<file path="config.mk">
export PLATFORM = asap7
export DESIGN_NAME = clock_ctrl
export DESIGN_NICKNAME = d
export VERILOG_FILES = /design/src/rtl/clock_ctrl.sv
export SDC_FILE = /design/constraint.sdc
export NUM_CORES = 1
export LEC_CHECK = 0
export BUFFER_PORTS_ARGS = -buffer_cell BUFx4_ASAP7_75t_R
export CORE_AREA = 3 3 7.1 7.3
export CORNER = TC
export DETAILED_ROUTE_END_ITERATION = 7
export DIE_AREA = 0 0 10.1 10.3
export GPL_TIMING_DRIVEN = 0
export PLACE_DENSITY = 0.66
export SLEW_MARGIN = 20
export SYNTH_ARGS = -nofsm -noshare
export SYNTH_HDL_FRONTEND = slang
export SYNTH_SLANG_ARGS = --single-unit
</file>
<file path="constraint.sdc">
# times in ps, capacitances in fF
create_clock -name clk_out -period 520 [get_ports clk_out]
set_input_delay 156 -clock clk_out [delete_from_list [all_inputs] [get_ports clk_out]]
set_output_delay 156 -clock clk_out [all_outputs]
set_load 1 [all_outputs]
</file>
<file path="src/rtl/clock_ctrl.sv">
// clock_ctrl: mode FSM and carry-chain control for a HH:MM:SS digital clock.
// Build option: SET_TIMEOUT_EN adds a 30-tick inactivity exit from SET modes.
//
// Ports:
//   clk_out     in   system clock, rising edge
//   rst         in   synchronous active-high reset
//   tick_1hz    in   one-cycle pulse per second
//   mode_btn    in   one-cycle pulse, advances RUN->SET_HOUR->SET_MIN->RUN
//   inc_btn     in   one-cycle pulse, increments the selected field
//   over[5:0]   in   digit carries {h1,h0,m1,m0,s1,s0}
//   hour1_value in   tens-of-hours digit
//   inc[5:0]    out  digit increment enables, same order as over
//   re          out  hour0 early rollover (tens-of-hours is 2)
//   clr_sec     out  one-cycle clear of seconds on SET_MIN exit
//   mode[1:0]   out  00 RUN, 01 SET_HOUR, 10 SET_MIN
//   blink       out  blank the selected field while setting

module clock_ctrl (
    input  logic       clk_out,
    input  logic       rst,
    input  logic       tick_1hz,
    input  logic       mode_btn,
    input  logic       inc_btn,
    input  logic [5:0] over,
    input  logic [3:0] hour1_value,
    output logic [5:0] inc,
    output logic       re,
    output logic       clr_sec,
    output logic [1:0] mode,
    output logic       blink
);

    typedef enum logic [1:0] {
        RUN      = 2'b00,
        SET_HOUR = 2'b01,
        SET_MIN  = 2'b10
    } state_t;

    state_t     state_q;
    logic       blink_q;
    logic       clr_q;
    logic [5:0] inc_d;
    logic       in_set;
    logic       tmo_hit;
    logic       set_btn;

    assign in_set  = (state_q == SET_HOUR) || (state_q == SET_MIN);
    // A simultaneous mode press wins over the increment.
    assign set_btn = inc_btn & ~mode_btn;

`ifdef SET_TIMEOUT_EN
    logic [4:0] tmo_q;

    // Hit on the edge where the count would reach 30.
    assign tmo_hit = in_set && tick_1hz && !mode_btn && !inc_btn
                     && (tmo_q == 5'd29);

    always_ff @(posedge clk_out) begin
        if (rst || !in_set || mode_btn || inc_btn || tmo_hit) begin
            tmo_q <= 5'd0;
        end else if (tick_1hz) begin
            tmo_q <= tmo_q + 5'd1;
        end
    end
`else
    assign tmo_hit = 1'b0;
`endif

    // Same-cycle carry chain; minutes never carry into hours while setting.
    always_comb begin
        inc_d = 6'b0;
        if (!rst) begin
            unique case (state_q)
                RUN: begin
                    inc_d[0] = tick_1hz;
                    inc_d[1] = inc_d[0] & over[0];
                    inc_d[2] = inc_d[1] & over[1];
                    inc_d[3] = inc_d[2] & over[2];
                    inc_d[4] = inc_d[3] & over[3];
                    inc_d[5] = inc_d[4] & over[4];
                end
                SET_HOUR: begin
                    inc_d[4] = set_btn;
                    inc_d[5] = inc_d[4] & over[4];
                end
                SET_MIN: begin
                    inc_d[2] = set_btn;
                    inc_d[3] = inc_d[2] & over[2];
                end
                default: inc_d = 6'b0;
            endcase
        end
    end

    always_ff @(posedge clk_out) begin
        if (rst) begin
            state_q <= RUN;
            blink_q <= 1'b0;
            clr_q   <= 1'b0;
        end else begin
            clr_q <= 1'b0;
            unique case (state_q)
                RUN: begin
                    blink_q <= 1'b0;
                    if (mode_btn) begin
                        state_q <= SET_HOUR;
                        blink_q <= 1'b1;
                    end
                end
                SET_HOUR: begin
                    if (mode_btn) begin
                        state_q <= SET_MIN;
                        blink_q <= 1'b1;
                    end else if (tmo_hit) begin
                        state_q <= RUN;
                        blink_q <= 1'b0;
                    end else if (tick_1hz) begin
                        blink_q <= ~blink_q;
                    end
                end
                SET_MIN: begin
                    if (mode_btn || tmo_hit) begin
                        state_q <= RUN;
                        blink_q <= 1'b0;
                        clr_q   <= 1'b1;
                    end else if (tick_1hz) begin
                        blink_q <= ~blink_q;
                    end
                end
                default: begin
                    state_q <= RUN;
                    blink_q <= 1'b0;
                end
            endcase
        end
    end

    assign inc     = inc_d;
    assign re      = (hour1_value == 4'd2);
    assign clr_sec = clr_q;
    assign mode    = state_q;
    assign blink   = blink_q;

endmodule

</file>
==> flow_metrics.py <==
metrics = {
    "clock_network": {
        "cts-htree-levels": 1,
        "cts_buffer_depth": 2,
        "cts_resized": 0,
        "postCtsSetupBuffers": 0,
        "clock-root-buffer": "BUFx2",
        "clkTransAtPathRegs_ps": 9,
        "cts_hold_buf": 0,
        "cts_tree": "built",
        "numCtsBuffers": 3,
        "cts.sinks": 4,
        "worstSkewPairLatency_ps": 34,
    },
    "place": {
        "place.gp.congestion": 0.4453,
        "port_buffers": 24,
        "dp_hpwl_um": 138.1,
    },
    "detailed_routing": {
        "drt_iter0_drc": 4,
        "wl_m4_um": 42,
        "dr_wl_m3_um": 47,
        "vias": 439,
        "drt-vias-per-instance": 4.670,
        "drc_errors": 0,
        "wl_per_cell_um": 1.606,
        "ant_nets": 0,
        "dr.pass1.iters": 2,
        "wl_m2_um": 39,
        "routed_wirelength_um": 151,
    },
    "die": {
        "io_pins": 26,
        "fp.dieW_um": 10.10,
        "die_y_um": 10.30,
        "start_util_pct": 26.22,
        "core_um2": 16.40,
        "rows": 15,
        "die_area_um2": 104.0,
    },
    "logic_synthesis": {
        "yosysUniqueCellTypes": 16,
        "yosysTopAreaCell": "DFFHQNx1",
        "synth.ff_latch_count": 4,
        "avgSynthCellArea_um2": 0.1162,
        "ys.flop_type": "DFFHQNx1",
        "synth_area_leaders": "DFFHQNx1 (27%), AND3x1 (14%), AND2x2 (8.1%), AND4x2 (8.1%), INVx1 (6.1%)",
        "synth_top_area_share_pct": 27.12,
        "yosysWarnings": 1,
        "yosysSeqAreaShare_pct": 27.12,
        "yosys-top-cells-count": "AND3x1 (7), INVx1 (6), AND2x2 (4), DFFHQNx1 (4), AND4x2 (3)",
        "netlist_area_um2": 4.301,
        "synth_nets": 52,
        "async_reset_ff_share_pct": 0,
        "netlist_instances": 37,
        "synth_most_common_cell": "AND3x1",
    },
    "global_routing": {
        "grt_usage_pct": 1.803,
        "gr-total-overflow": 0,
        "grt_pass1_wl_um": 214,
        "first_global_vias": 423,
        "grt_start_max_net_pins": 9,
    },
    "setup_path": {
        "end_kind": "primary output",
        "critical-path-top-delay-family": "simple AND/OR/NAND/NOR gates",
        "crit_slowest_cell": "AND4x2",
        "path_cells": "BUFx4 -> INVx1 -> AND2x2 -> AND4x2 -> BUFx4",
        "path_common_cell": "BUFx4",
        "critPathRequiredTime_ps": 364,
        "critPathArrivalTime_ps": 292,
        "cpPeakStageDelay_ps": 36,
        "crit_buf_inv": 3,
        "path_class": "primary input to primary output",
        "crit_fanout": 6,
        "cp-start-kind": "primary input",
    },
    "sta": {
        "grt_setup_unrepaired": "no",
        "tightest_slew_ps": 51.38,
        "final-setup-viol-count": 0,
        "period_share_pct": 86.18,
        "slew_violations": 0,
        "timing.fmax_mhz": 2231,
        "fin_crit_ps": 448.2,
        "clock_skew_ps": 1.238,
        "fin_tns_setup_ps": 0,
        "relSlewSlack_pct": 83.94,
        "hold_viol": 0,
    },
    "final_layout": {
        "area_growth_pct": 82.38,
        "layout-drive-gt1-share_pct": 68.75,
        "num-nets-final": 81,
        "multi_input_area_um2": 2.610,
        "antenna_cells": 0,
        "nFillCells": 101,
        "regArea_um2": 1.166,
    },
    "pwr": {
        "power.leakage_nw": 7.879,
        "total_power_uw": 30.18,
        "p_per_area_mw_per_mm2": 3848,
        "vdd_drop_max_uv": 1359,
    },
    "run_status": {
        "status": "complete, no violations",
    },
    "hold_path": {
        "worst_hold_path_type": "flip-flop to flip-flop",
    },
    "flow_run": {
        "cap_violations": 0,
    },
}
flip-flops by register name, indices dropped and copies added, names as in the netlist:
| signal | flops |
|---|---|
| blink | 1 |
| clr_sec | 1 |
| mode | 2 |
layout make-up:
cell class,instances,area share (%)
Clock buffer,3,2.788
Buffer,1,1.859
Sequential cell,4,14.87
Timing Repair Buffer,24,31.23
Inverter,8,4.833
Tap cell,30,11.15
Multi-Input combinational cell,24,33.27
through the flow:
step                std cells  hold slack, ps  setup slack (ps)  cell area, um2  util, %
floorplan                  37           76.27             123.8           4.301        -
global placement           91           80.62             72.06           7.625    46.49
detailed placement         91           80.18             71.65           7.625    46.49
CTS                        94           80.43             71.72           7.844    47.82
global route               94           83.57             68.99           7.844    47.82
finish                     94           79.71             71.84           7.844    47.82
cell families after synthesis:
| kind of cell | Yosys count | synth area share (%) |
|---|---|---|
| xor gates and xnor gates | 1 | 3.729 |
| buffers and inverters | 9 | 12.20 |
| AOI/OAI and AO/OA | 6 | 19.32 |
| DFF | 4 | 27.12 |
| and+or+nand+nor | 17 | 37.63 |
worst reg2reg max path, stage by stage (launching register included):
cell	delay [ps]
DFFHQNx1	51
BUFx6f	24
INVx2	15
AND4x2	34
AO221x2	28
layer usage:
metal	vias to the layer above	GRT usage, %	share of wire [%]
M3	36	2.043	31
M5	0	1.558	15
M7	-	0	0
M4	11	3.536	28
M6	0	0	0
M1	186	-	-
M2	206	2.372	26
final timing paths:
kind              endpoint  cells after the start    start  slack (ps)
setup / recovery    inc[1]                      5      rst          72
hold / removal     mode[0]                      1  mode[0]          80
setup reg to reg     blink                      4  mode[1]         356
hold reg to reg    mode[0]                      1  mode[0]          80
placed cells by master, fill, tap and decap left out:
cell and n:
AND4x1 1, INVx1 6, BUFx4 24, INVx2 2, AO32x1 1, OR4x1 1
OA211x2 1, BUFx2 3, OA21x2 2, AND3x2 1, AO31x2 1, DFFHQNx1 4
XNOR2x2 1, AND2x2 4, AO221x2 1, AND3x1 7, BUFx6f 1, AND4x2 3
report_power, final:
| part | leakage, nW | switching, mW | internal [mW] |
|---|---|---|---|
| clock | 0.205 | 0.00356 | 0.00579 |
| sequential | 0.897 | 0.000569 | 0.00996 |
| combinational | 6.78 | 0.00363 | 0.00666 |
| total | 7.88 | 0.00777 | 0.0224 |
Power figures use the tool's default switching activity.
